==> config.mk <==
export PLATFORM = asap7
export DESIGN_NAME = cnn_window_gen
export DESIGN_NICKNAME = d
export VERILOG_FILES = /design/src/rtl/cnn_window_gen.sv
export SDC_FILE = /design/constraint.sdc
export NUM_CORES = 1
export LEC_CHECK = 0
export ABC_AREA = 1
export BUFFER_PORTS_ARGS = -buffer_cell BUFx3_ASAP7_75t_R
export CELL_PAD_IN_SITES_DETAIL_PLACEMENT = 0
export CELL_PAD_IN_SITES_GLOBAL_PLACEMENT = 1
export CORE_MARGIN = 1
export CORE_UTILIZATION = 52
export CORNER = BC
export DETAILED_ROUTE_END_ITERATION = 10
export MAX_ROUTING_LAYER = M5
export PLACE_DENSITY_LB_ADDON = 0.1
export SLEW_MARGIN = 40
export SYNTH_ARGS = -nofsm -noshare
export SYNTH_HDL_FRONTEND = slang
export SYNTH_SLANG_ARGS = --single-unit
==> constraint.sdc <==
# times in ps, capacitances in fF
create_clock -name clk -period 550 [get_ports clk]
set_input_delay 137.5 -clock clk [delete_from_list [all_inputs] [get_ports clk]]
set_output_delay 137.5 -clock clk [all_outputs]
set_load 2 [all_outputs]
==> src/rtl/cnn_window_gen.sv <==
// Sliding KW x KH window generator over a raster-ordered pixel stream.
// KH-1 column-addressed line buffers feed a KH x KW window register; windows are valid-only, stride 1.
module cnn_window_gen #(
  parameter int KW    = 3,
  parameter int KH    = 3,
  parameter int IF_BW = 8,
  parameter int IMG_W = 8,
  parameter int IMG_H = 8
) (
  input  logic                      clk,
  input  logic                      rst,
  input  logic                      i_valid,
  input  logic [IF_BW-1:0]          i_pixel,
  output logic [KW*KH*IF_BW-1:0]    o_fmap,
  output logic                      o_valid,
  output logic                      o_last
);

  localparam int CW = (IMG_W > 1) ? $clog2(IMG_W) : 1;
  localparam int RW = (IMG_H > 1) ? $clog2(IMG_H) : 1;
  localparam int LB = KH - 1;

  logic [CW-1:0]             col_r;
  logic [RW-1:0]             row_r;
  logic [IF_BW-1:0]          lb_r      [LB][IMG_W];
  logic [IF_BW-1:0]          lb_out_s  [LB];
  logic [IF_BW-1:0]          win_r     [KH][KW];
  logic [IF_BW-1:0]          win_nxt_s [KH][KW];
  logic [KW*KH*IF_BW-1:0]    fmap_nxt_s;
  logic                      col_end_s;
  logic                      row_end_s;
  logic                      emit_s;
  logic                      last_s;

  // Position decode and output qualification for the pixel on the input this cycle
  always_comb begin
    col_end_s = (col_r == CW'(IMG_W - 1));
    row_end_s = (row_r == RW'(IMG_H - 1));
    emit_s    = i_valid && (row_r >= RW'(KH - 1)) && (col_r >= CW'(KW - 1));
    last_s    = emit_s && col_end_s && row_end_s;
  end

  // Line buffer j read port: pixel (row-1-j, col) of the current frame once row > j
  always_comb begin
    for (int j = 0; j < LB; j++) begin
      lb_out_s[j] = lb_r[j][col_r];
    end
  end

  // Next window: shift left, load the new right column from the line buffers and i_pixel
  always_comb begin
    win_nxt_s = win_r;
    if (i_valid) begin
      for (int r = 0; r < KH; r++) begin
        for (int c = 0; c < KW - 1; c++) begin
          win_nxt_s[r][c] = win_r[r][c+1];
        end
      end
      win_nxt_s[KH-1][KW-1] = i_pixel;
      for (int j = 0; j < LB; j++) begin
        win_nxt_s[KH-2-j][KW-1] = lb_out_s[j];
      end
    end else begin
      win_nxt_s = win_r;
    end
  end

  // Pack the next window into the kernel layout, slice m = r*KW + c
  always_comb begin
    fmap_nxt_s = '0;
    for (int r = 0; r < KH; r++) begin
      for (int c = 0; c < KW; c++) begin
        fmap_nxt_s[(r*KW+c)*IF_BW +: IF_BW] = win_nxt_s[r][c];
      end
    end
  end

  // Line buffer storage; contents need no reset since output is gated by row
  always_ff @(posedge clk) begin
    if (i_valid && !rst) begin
      lb_r[0][col_r] <= i_pixel;
      for (int j = 1; j < LB; j++) begin
        lb_r[j][col_r] <= lb_out_s[j-1];
      end
    end
  end

  // Raster counters, window register and registered outputs
  always_ff @(posedge clk) begin
    if (rst) begin
      col_r   <= '0;
      row_r   <= '0;
      o_valid <= 1'b0;
      o_last  <= 1'b0;
      o_fmap  <= '0;
      win_r   <= '{default: '0};
    end else begin
      o_valid <= emit_s;
      o_last  <= last_s;
      if (emit_s) begin
        o_fmap <= fmap_nxt_s;
      end
      if (i_valid) begin
        win_r <= win_nxt_s;
        if (col_end_s) begin
          col_r <= '0;
          row_r <= row_end_s ? '0 : row_r + RW'(1);
        end else begin
          col_r <= col_r + CW'(1);
        end
      end
    end
  end

endmodule

# Word-level counts from Yosys, hierarchy flattened
# Memories as Yosys holds them, arrays and structs flattened.
# Index checks and enable logic that the tools add are counted.
# word_totals
ff_bits	152
mem_bits_rw	128
input_bits	11
out_inout_bits	74
word_cells	45
memories	1
# op_classes
add_sub_neg	2
n_lt_le_gt_ge	4
eq_ne	2
muxes	13
bitwise_logic	1
reduce_logical	8
# mem_list
memory	depth	width	rd	rd_ports_with_merged_regs	wr	line_no	rtl
lb_r	2	64	2	0	2	25	logic [IF_BW-1:0] lb_r [LB][IMG_W];
# ops
operator	n
$mux W72	1
$mux W64	1
$bmux W8 S3	2
$mux W8	5
$demux W8 S3	1
$add A3 B1 Y3 const B	2
$eq A3 B3 Y1 const B	2
$ge A3 B2 Y1 const B	2
$logic_and A1 B1 Y1	6
$mux W3	2
$ge A4 B4 Y1 const B	1
$lt A4 B1 Y1 const B	1
$not A3 Y4	1
$reduce_and A2 Y1	1
$logic_not A1 Y1	1
$mux W1	1

# Depth between registers and ports, before layout
# Gate-level depths: netlist (run 1).
# depth
word_depth	6
mapped_depth	9
ltp_nobuf	8

# Worst setup path before layout (run 1)
# Ideal clock, no wire load.
# synth_timing
kind	input to register
startpoint	input i_valid
endpoint	register o_fmap[67]
setup_ps	14.6
t_arrival_ps	245.3
required_ps	535.4
slack_ps	290.2
stages	7
path_buffers	2
cell_sequence	INVx2 > BUFx3 > BUFx2 > NOR2x1 > AO21x1 > AO21x1 > AOI21x1
# synth_via
elab_chain_len	2
word_cells_on_any_way	3
classes_between	mux (1); reduce/logical (2)
# synth_lines
element	line_no	rtl
start: declaration	12	input logic i_valid,
$logic_and A1 B1 Y1 (2 in series)	39	emit_s = i_valid && (row_r >= RW'(KH - 1)) && (col_r >= CW'(KW - 1));
end signal: assignment	101	o_fmap <= fmap_nxt_s;
end: declaration	14	output logic [KW*KH*IF_BW-1:0] o_fmap,
# Parallel ways exist; a longest one is shown, timed or not.
# A chain may end at the register's enable or synchronous reset.

# Worst setup path after layout (run 1)
# layout_timing
startpoint	input i_valid
endpoint	register o_fmap[46]
# Same word-level chain as after synthesis.

==> reports/qor.txt, run 1 <==
Total gr overflow - 0
Synthesis Warnings - 1
Peak VDD IR - 2.92 mV
Vias in the first global route - 9858
Commonest cells post-synth - DFFHQNx1, NOR2x1, AO21x1
Post-Layout Cell Count - 1597
Worst skew pair latency - 69 ps
Syn nets - 1421
Largest net degree at the start of global routing - 101
Clock Skew - 4.61 ps
Pins Over Slew Limit - 0
Seq/Total Area, Yosys - 45.0%
Detail Placement HPWL - 2.06 mm
Setup violators final - 0
Sink Count - 280
CP Capture Type - flop
GPL Wtd Cong - 0.571
Final min period - 401 ps
Fin nets - 1454
Ports - 85
Cell leakage power - 119 nW
Area grow syn2layout - 6.39%
IO Port Bufs - 84
Total core area - 342 um^2
Share of cells above drive strength 1 - 18.6%
Reg clk slew, reported paths - 11 ps
Final period utilization - 72.8%
Ant. Diodes - 0
Tightest Pin Transition - 160 ps
Total wire length - 3.19 mm
Worst path required time - 604 ps
CTS HTree Levels - 2
Number of iterations in the first detailed-routing pass - 4
Initial core utilization - 53.1%
RSZ-0062 raised after global routing - no
Run status - completed
Crit-path max FO - 37
WL/cell - 2.00 um
P per Cell Area - 10200 nW/um^2
Max clock buf depth - 3
Std-Cell Rows - 68
Most area-hungry cell type in the Yosys netlist - DFFHQNx1
Multi-input gate area in the final layout - 82.9 um^2
Main synth FF type - DFFHQNx1
Startpoint types - input pin
Antenna viol nets, final - 0
Final hold violations - 0
Die area - 428 um^2
Starting DRT DRC Count - 169
Total design power - 1.97 mW
Share of flip-flops with an asynchronous set or reset - 0%
Post-CTS setup buffers - 0
Clk root buf - BUFx4
Via count - 10700
Die height - 20.7 um
Most frequent cell after synthesis - DFFHQNx1
Via density - 6.69
Filler Cell Count - 1894
Cells taking the most area after synthesis - DFFHQNx1, NOR2x1, AO21x1
Post-synth top area share - 45.0%
First-pass GRT wire length - 5.06 mm
DP Cell Count - 1540
Die W - 20.7 um
Register area - 81.7 um^2
HP Class - reg2reg
CTS Hold Bufs - 0
Final core utilization - 56.5%
Min Hold Slack - 36.1 ps
Syn Area/Cell - 0.129 um^2
Mapped Area - 182 um^2
Yosys cell types - 25
# resized after CTS - 0
Max Freq - 2.50 GHz
# DRC - 0
Flops & latches, synth - 280
Total Negative Setup Slacks - 0 ps
CP arrival - 455 ps
CTS tree - done
Max-capacitance violation count - 0
Mapped Cells - 1410
GRT Total Usage - 11.7%
CP Class - in2reg
Relative slew slack - 50.0%
CTS buffer count - 35
[stage by stage]
step / setup slack, ps / instance area (um^2)
after CTS: 160 / 192
final: 149 / 193
after floorplan: 290 / 182
after detailed placement: 89.9 / 184
after global placement: 96.6 / 184
after global routing: 139 / 193
[critical path: stages]
cell and delay, ps:
BUFx3 33, INVx2 39, AOI21x1 19, AND2x2 59, INVx4 50, BUFx16f 38
AO21x1 25, AOI21x1 10
[metal layers]
layer / vias to the layer above / GRT usage (%) / wire, um
M4: 80 / 1.89 / 177
M2: 5752 / 22.4 / 1450
M6: 0 / - / 0
M5: 0 / 1.74 / 67
M7: - / - / 0
M1: 4518 / - / -
M3: 339 / 17.7 / 1500
[flip-flops by register name (all words and copies together) (netlist names)]
signal / cells
win_r: 72
o_fmap: 72
col_r: 3
o_last: 1
o_valid: 1
row_r: 3
lb_r: 128
[area by class of cell]
type | instances | share of cell area (%)
multi-input combinational | 858 | 42.9
sequential | 280 | 42.3
timing repair buffer | 97 | 4.67
clock buffer | 55 | 4.12
inverter | 171 | 3.93
tap | 136 | 2.05
[kinds of logic (layout without fill, tap and decap cells)]
kind of cell | Yosys count | count (layout) | share of synthesized area [%]
DFF | 280 | 280 | 45.0
AOI/OAI and AO/OA | 451 | 451 | 25.0
buffers and inverters | 272 | 323 | 9.37
and+or+nand+nor | 407 | 407 | 20.6
[power by group]
part | internal (mW) | switching (mW)
combinational | 0.170 | 0.195
clock | 0.354 | 0.267
sequential | 0.919 | 0.0678
total | 1.44 | 0.530
[cells in the final DEF, fill, tap and decap left out, drive strengths merged]
| master | synthesis | layout |
|---|---|---|
| NAND3 | 8 | 8 |
| AND3 | 14 | 14 |
| OA21 | 23 | 23 |
| DFFHQN | 280 | 280 |
| BUF | 101 | 152 |
| NOR2 | 253 | 253 |
| OR2 | 28 | 28 |
| AOI21 | 137 | 137 |
| INV | 171 | 171 |
| AND2 | 44 | 44 |
| AOI22 | 5 | 5 |
| AO21 | 239 | 239 |
| NAND2 | 60 | 60 |
| OAI21 | 47 | 47 |
[worst paths after layout]
check | endpoint | start | depth (start not counted) | slack, ps
setup / recovery | o_fmap[46]$_SDFFE_PP0P_ | i_valid | 8 | 149
hold / removal | o_fmap[61]$_SDFFE_PP0P_ | o_fmap[61]$_SDFFE_PP0P_ | 1 | 36
setup reg to reg | o_fmap[46]$_SDFFE_PP0P_ | col_r[2]$_SDFFE_PP0P_ | 7 | 191
hold reg to reg | o_fmap[61]$_SDFFE_PP0P_ | o_fmap[61]$_SDFFE_PP0P_ | 1 | 36
Power figures use the tool's default switching activity.
==> run 2, diff against run 1 <==
--- a/config.mk
+++ b/config.mk
@@ -10,7 +10,7 @@
 export CELL_PAD_IN_SITES_DETAIL_PLACEMENT = 0
 export CELL_PAD_IN_SITES_GLOBAL_PLACEMENT = 1
 export CORE_MARGIN = 1
-export CORE_UTILIZATION = 52
+export CORE_UTILIZATION = 49
 export CORNER = BC
 export DETAILED_ROUTE_END_ITERATION = 10
 export MAX_ROUTING_LAYER = M5
==> constraint.sdc (replaced) <==
# times in ps, capacitances in fF
create_clock -name clk -period 420 [get_ports clk]
set_input_delay 105 -clock clk [delete_from_list [all_inputs] [get_ports clk]]
set_output_delay 105 -clock clk [all_outputs]
set_load 2 [all_outputs]
==> run 2 against run 1 <==
- die area increased by 5.5%
- clock skew increased by 0.18 ps
- hold slack got worse by 0.11 ps
- count of clock-buffer cells in the layout unchanged
- critical endpoint is now lb_r[0][80]$_DFFE_PP_
- highest routed layer unchanged
==> reports/qor.txt, run 2 (same netlist as run 1, synthesis figures left out) <==
Run status - completed
Tightest Pin Transition - 181 ps (+21.1 ps)
Peak VDD IR - 3.08 mV (+5.6%)
Via count - 10900 (+2.1%)
Hold Path Cell Cnt - 1 (unchanged)
Total core area - 362 um^2 (+5.9%)
Crit-path max FO - 32 (-14%)
Reg clk slew, reported paths - 12 ps (about the same)
Sink Count - 280 (unchanged)
Hold Crit Start - o_fmap[28]$_SDFFE_PP0P_
Antenna viol nets, final - 0 (unchanged)
CP Class - reg2reg
Hold endpoint - o_fmap[28]$_SDFFE_PP0P_
Setup violators final - 0 (unchanged)
Post-CTS setup buffers - 0 (unchanged)
HP Class - reg2reg
Cell leakage power - 119 nW (+0.24%)
Filler Cell Count - 1998 (+5.5%)
Std-Cell Rows - 70 (+2.9%)
CP Launch Point - col_r[1]$_SDFFE_PP0P_
Die area - 451 um^2 (+5.5%)
CP arrival - 347 ps (-107 ps)
Number of iterations in the first detailed-routing pass - 3 (-1)
WL/cell - 2.07 um (+3.4%)
Max-capacitance violation count - 0 (unchanged)
Worst skew pair latency - 72 ps (+3 ps)
CTS buffer count - 35 (unchanged)
Fin nets - 1457 (+0.21%)
# resized after CTS - 0 (unchanged)
Ant. Diodes - 0 (unchanged)
Initial core utilization - 50.1% (-3.0 points)
RR Endpoint - lb_r[0][80]$_DFFE_PP_
RSZ-0062 raised after global routing - no
Area grow syn2layout - 6.76%
Die height - 21.2 um (+2.7%)
Total design power - 2.60 mW (+32%)
CTS Hold Bufs - 0 (unchanged)
Post-place setup slack - 97.0 ps (+7.13 ps)
Reg2reg setup slack - 134 ps (-57 ps)
GRT Total Usage - 11.7% (+0.013 points)
Total gr overflow - 0 (unchanged)
Worst path required time - 481 ps (-123 ps)
Largest registers - lb_r: 128 flops, o_fmap: 72 flops, win_r: 72 flops
CP Capture Type - flop
Largest net degree at the start of global routing - 118 (+17%)
Min Hold Slack - 36.0 ps (-0.105 ps)
Max Freq - 3.49 GHz
Die W - 21.2 um (+2.7%)
Total wire length - 3.33 mm (+4.1%)
CTS HTree Levels - 2 (unchanged)
Pins Over Slew Limit - 0 (unchanged)
# DRC - 0 (unchanged)
Most common cell after layout, fill and taps aside - DFFHQNx1
Multi-input gate area in the final layout - 82.9 um^2 (about the same)
Final hold violations - 0 (unchanged)
Ports - 85 (unchanged)
Share of cells above drive strength 1 - 18.8% (+0.18 points)
P per Cell Area - 13400 nW/um^2 (+31%)
IO Port Bufs - 84 (unchanged)
Clk root buf - BUFx4
Fin area - 194 um^2 (+0.35%)
First-pass GRT wire length - 5.27 mm (+4.2%)
Most frequent cells in the layout - DFFHQNx1, NOR2x1, AO21x1
Top reg by flops - lb_r
Vias in the first global route - 10100 (+2.1%)
R2R depth - 6 (-1)
Startpoint types - flop
Relative slew slack - 43.4% (-6.6 points)
Final min period - 286 ps
Origin of the critical flop-to-flop path - col_r[1]$_SDFFE_PP0P_
Register area - 81.7 um^2 (unchanged)
DP Area - 185 um^2 (+0.39%)
Max reg flops - 128 (unchanged)
Final period utilization - 68.2%
Total Negative Setup Slacks - 0 ps (unchanged)
Max clock buf depth - 3 (unchanged)
Starting DRT DRC Count - 239 (+41%)
Via density - 6.79 (+1.4%)
CTS tree - done
Detail Placement HPWL - 2.06 mm (about the same)
Final Worst Setup Slack - 134 ps (-15.8 ps)
GPL Wtd Cong - 0.580 (+1.6%)
Clock Skew - 4.79 ps (+0.175 ps)
==> run 2: changes by cell type in the layout (fill, tap and decap cells not counted) <==
cell	before	now
INVx3	0	3
BUFx16f	2	1
INVx5	0	1
BUFx8	32	30
BUFx6f	1	6
BUFx2	11	12
AND3x1	6	9
AND3x2	3	0
BUFx12	2	3
BUFx3	94	93
==> run 2: through the flow <==
stage | std cells | utilization, %
final | 1608 | 53.5
after detailed placement | 1548 | 51.1
after CTS | 1607 | 53.4
after floorplan | 1410 | -
after global placement | 1548 | 51.1
after global routing | 1608 | 53.5
==> run 2: cell type report <==
class | count | area share (%)
multi-input combinational | 858 | 42.8
sequential | 280 | 42.1
clock buffer | 55 | 4.09
inverter | 171 | 3.92
timing repair buffer | 100 | 4.82
clock inverter | 4 | 0.166
tap | 140 | 2.11
==> run 2: worst max path at each step <==
| stage | endpoint | depth (start not counted) |
|---|---|---|
| 2_1_floorplan | o_fmap[67]$_SDFFE_PP0P_ | 7 |
| 3_3_place_gp | o_fmap[34]$_SDFFE_PP0P_ | 7 |
| 3_5_place_dp | o_fmap[38]$_SDFFE_PP0P_ | 7 |
| 4_1_cts | o_fmap[42]$_SDFFE_PP0P_ | 7 |
| 5_1_grt | o_fmap[22]$_SDFFE_PP0P_ | 8 |
| 6_report | lb_r[0][80]$_DFFE_PP_ | 6 |
==> run 2: metal layers <==
| layer | track usage (%) | wire [um] | vias to the layer above |
|---|---|---|---|
| M3 | 17.4 | 1530 | 364 |
| M6 | - | 0 | 0 |
| M7 | - | 0 | - |
| M2 | 22.9 | 1530 | 5944 |
| M1 | - | - | 4528 |
| M5 | 1.87 | 73 | 0 |
| M4 | 1.78 | 189 | 75 |
==> run 2: worst max-delay path, cell delays in order (launching register included) <==
cell and delay [ps]:
DFFHQNx1 37, BUFx6f 23, INVx2 74, NOR2x1 28, AND3x4 48, NOR2x1 13
AO21x1 13
==> run 2: report_power, final <==
group	switching, mW	internal, mW
Combinational	0.261	0.223
Clock	0.364	0.467
Sequential	0.0846	1.20
==> run 3, diff against run 2 <==
--- a/config.mk
+++ b/config.mk
@@ -10,7 +10,7 @@
 export CELL_PAD_IN_SITES_DETAIL_PLACEMENT = 0
 export CELL_PAD_IN_SITES_GLOBAL_PLACEMENT = 1
 export CORE_MARGIN = 1
-export CORE_UTILIZATION = 49
+export CORE_UTILIZATION = 44
 export CORNER = BC
 export DETAILED_ROUTE_END_ITERATION = 10
 export MAX_ROUTING_LAYER = M5
==> constraint.sdc (replaced) <==
# times in ps, capacitances in fF
create_clock -name clk -period 252 [get_ports clk]
set_input_delay 63 -clock clk [delete_from_list [all_inputs] [get_ports clk]]
set_output_delay 63 -clock clk [all_outputs]
set_load 2 [all_outputs]
==> run 3 against run 2 <==
- hold slack got worse by 22 ps
- global-route usage decreased by 0.49 points
- sequential share of layout area decreased by 0.31 points
- via count increased by 0.90%
- final cell count increased by 1.2%
- register-to-register slack got worse by 100 ps
- sequential power increased by 67%
- die area increased by 10%
- non-clock buffer count increased by 19
- core utilization decreased by 5.2 points
- combinational power increased by 68%
- critical path type unchanged
- largest cell class unchanged
- largest power group unchanged
==> reports/qor.txt, run 3 (same netlist as run 1, synthesis figures left out) <==
Run status - completed
HP Class - in2reg
Cell leakage power - 121 nW (+1.7%)
Clock Skew - 4.33 ps (-0.455 ps)
Hold Crit Start - i_pixel[1]
CP Launch Point - col_r[1]$_SDFFE_PP0P_
Levels on crit path - 8 (+2)
Max layer used - M5
Crit-path max FO - 14 (-56%)
WL/cell - 2.17 um (+5.0%)
Die area - 498 um^2 (+10%)
Most frequent cells in the layout - DFFHQNx1, NOR2x1, AO21x1
Crit path cell chain - BUFx6f -> NOR2x2 -> BUFx6f -> AND2x2 -> NOR2x1 -> AOI21x1 -> AOI21x1 -> AOI21x1
GPL Wtd Cong - 0.578 (-0.19%)
Tightest Pin Transition - 98.7 ps (-82.4 ps)
Startpoint types - flop
CTS tree - done
Number of iterations in the first detailed-routing pass - 3 (unchanged)
Via count - 11000 (+0.90%)
Max Freq - 4.48 GHz (+28%)
Final hold violations - 0 (unchanged)
Total wire length - 3.53 mm (+6.3%)
R2R depth - 8 (+2)
Initial core utilization - 44.9% (-5.2 points)
Reg clk slew, reported paths - 12 ps (about the same)
# resized after CTS - 0 (unchanged)
Delay-heaviest family, CP - flip-flops
CP arrival - 283 ps (-65 ps)
Filler Cell Count - 2137 (+7.0%)
Total gr overflow - 0 (unchanged)
Worst path slowest cell - DFFHQNx1
Post-CTS setup buffers - 0 (unchanged)
Largest registers - lb_r: 128 flops, o_fmap: 72 flops, win_r: 72 flops
GRT Total Usage - 11.2% (-0.49 points)
CTS Hold Bufs - 0 (unchanged)
RSZ-0062 raised after global routing - no
Fin area - 195 um^2 (+0.75%)
Via density - 6.77 (-0.28%)
Ports - 85 (unchanged)
Worst path required time - 312 ps (-169 ps)
CTS HTree Levels - 2 (unchanged)
Antenna viol nets, final - 0 (unchanged)
P per Cell Area - 22000 nW/um^2 (+64%)
Die height - 22.3 um (+5.0%)
Worst skew pair latency - 72 ps (about the same)
M4 wire length - 158 um (-16%)
First-pass GRT wire length - 5.53 mm (+4.9%)
Ant. Diodes - 0 (unchanged)
Most common cell after layout, fill and taps aside - DFFHQNx1
Share of cells above drive strength 1 - 19.4% (+0.60 points)
Relative slew slack - 69.2% (+26 points)
Max clock buf depth - 3 (unchanged)
Hold Path Cell Cnt - 2 (+1)
Vias in the first global route - 10100 (-0.13%)
Final Worst Setup Slack - 29.0 ps (-105 ps)
Peak VDD IR - 4.69 mV (+52%)
Detail Placement HPWL - 2.30 mm (+12%)
Largest net degree at the start of global routing - 66 (-44%)
M3 WL post-DR - 1.60 mm (+4.5%)
Max-capacitance violation count - 0 (unchanged)
CTS buffer count - 35 (unchanged)
Fin nets - 1476 (+1.3%)
Setup violators final - 0 (unchanged)
WL M2 - 1.68 mm (+9.7%)
Sink Count - 280 (unchanged)
Die W - 22.3 um (+5.0%)
DP Area - 188 um^2 (+1.3%)
Origin of the critical flop-to-flop path - col_r[1]$_SDFFE_PP0P_
Clk root buf - BUFx4
CP Class - reg2reg
Top reg by flops - lb_r
Pins Over Slew Limit - 0 (unchanged)
CP Capture Type - flop
Worst Path Buf+Inv - 2 (unchanged)
Slowest Stage Delay on Critical Path - 59 ps (-15 ps)
Starting DRT DRC Count - 220 (-7.9%)
Post-place setup slack - 24.9 ps (-72.1 ps)
Total Negative Setup Slacks - 0 ps (unchanged)
Worst path most repeated cell - AOI21x1
IO Port Bufs - 84 (unchanged)
# DRC - 0 (unchanged)
Area grow syn2layout - 7.56%
Total core area - 405 um^2 (+12%)
Std-Cell Rows - 74 (+5.7%)
Max reg flops - 128 (unchanged)
Final min period - 223 ps (-63.3 ps)
Final period utilization - 88.5% (+20 points)
[run 3: cell types whose count changed in the layout (fill, tap and decap cells not counted), sizes merged]
| cell | before | now |
|---|---|---|
| INV | 175 | 171 |
| BUF | 155 | 170 |
[run 3: worst reg2reg max path, delay by kind of cell (launching register included)]
| family | cells | stage delay (ps) |
|---|---|---|
| compound gates | 3 | 41 |
| buf+inv | 2 | 55 |
| flops | 1 | 59 |
| simple gates | 3 | 57 |
[run 3: layout make-up]
type                    count  area (um^2)  share of cell area, %
clock buffers              51         7.63                   3.91
well taps                 148         4.32                   2.21
repair buffers            119         11.2                   5.72
multi-input cells         858         82.9                   42.4
inverters                 171         7.60                   3.89
flip-flops and latches    280         81.7                   41.8
[run 3: path summary, 6_finish.rpt]
path                        endpoint  slack (ps)
max reg2reg  o_fmap[18]$_SDFFE_PP0P_          29
min            lb_r[0][49]$_DFFE_PP_          14
max          o_fmap[18]$_SDFFE_PP0P_          29
min reg2reg  o_fmap[51]$_SDFFE_PP0P_          36
[run 3: per-stage QoR]
step                      cells  utilization, %  hold WS, ps  power, mW
final                      1627            48.3         13.7       4.30
after global routing       1627            48.3         7.94       4.43
after CTS                  1627            48.3         9.47       4.32
after detailed placement   1576            46.4         36.3       3.01
after global placement     1576            46.4         36.0       3.01
after floorplan            1410               -         35.1       2.94
[run 3: report_power, final]
part	leakage (nW)	switching (mW)	internal, mW
combinational	71.6	0.442	0.371
clock	6.40	0.586	0.749
sequential	42.8	0.141	2.01
total	121	1.17	3.13
[run 3: layer usage]
layer  vias to the layer above  global-route usage, %
M3                         309                   16.2
M2                        6050                   22.1
M7                           -                      -
M6                           0                      -
M5                           0                   2.16
M4                          92                   1.73
M1                        4558                      -
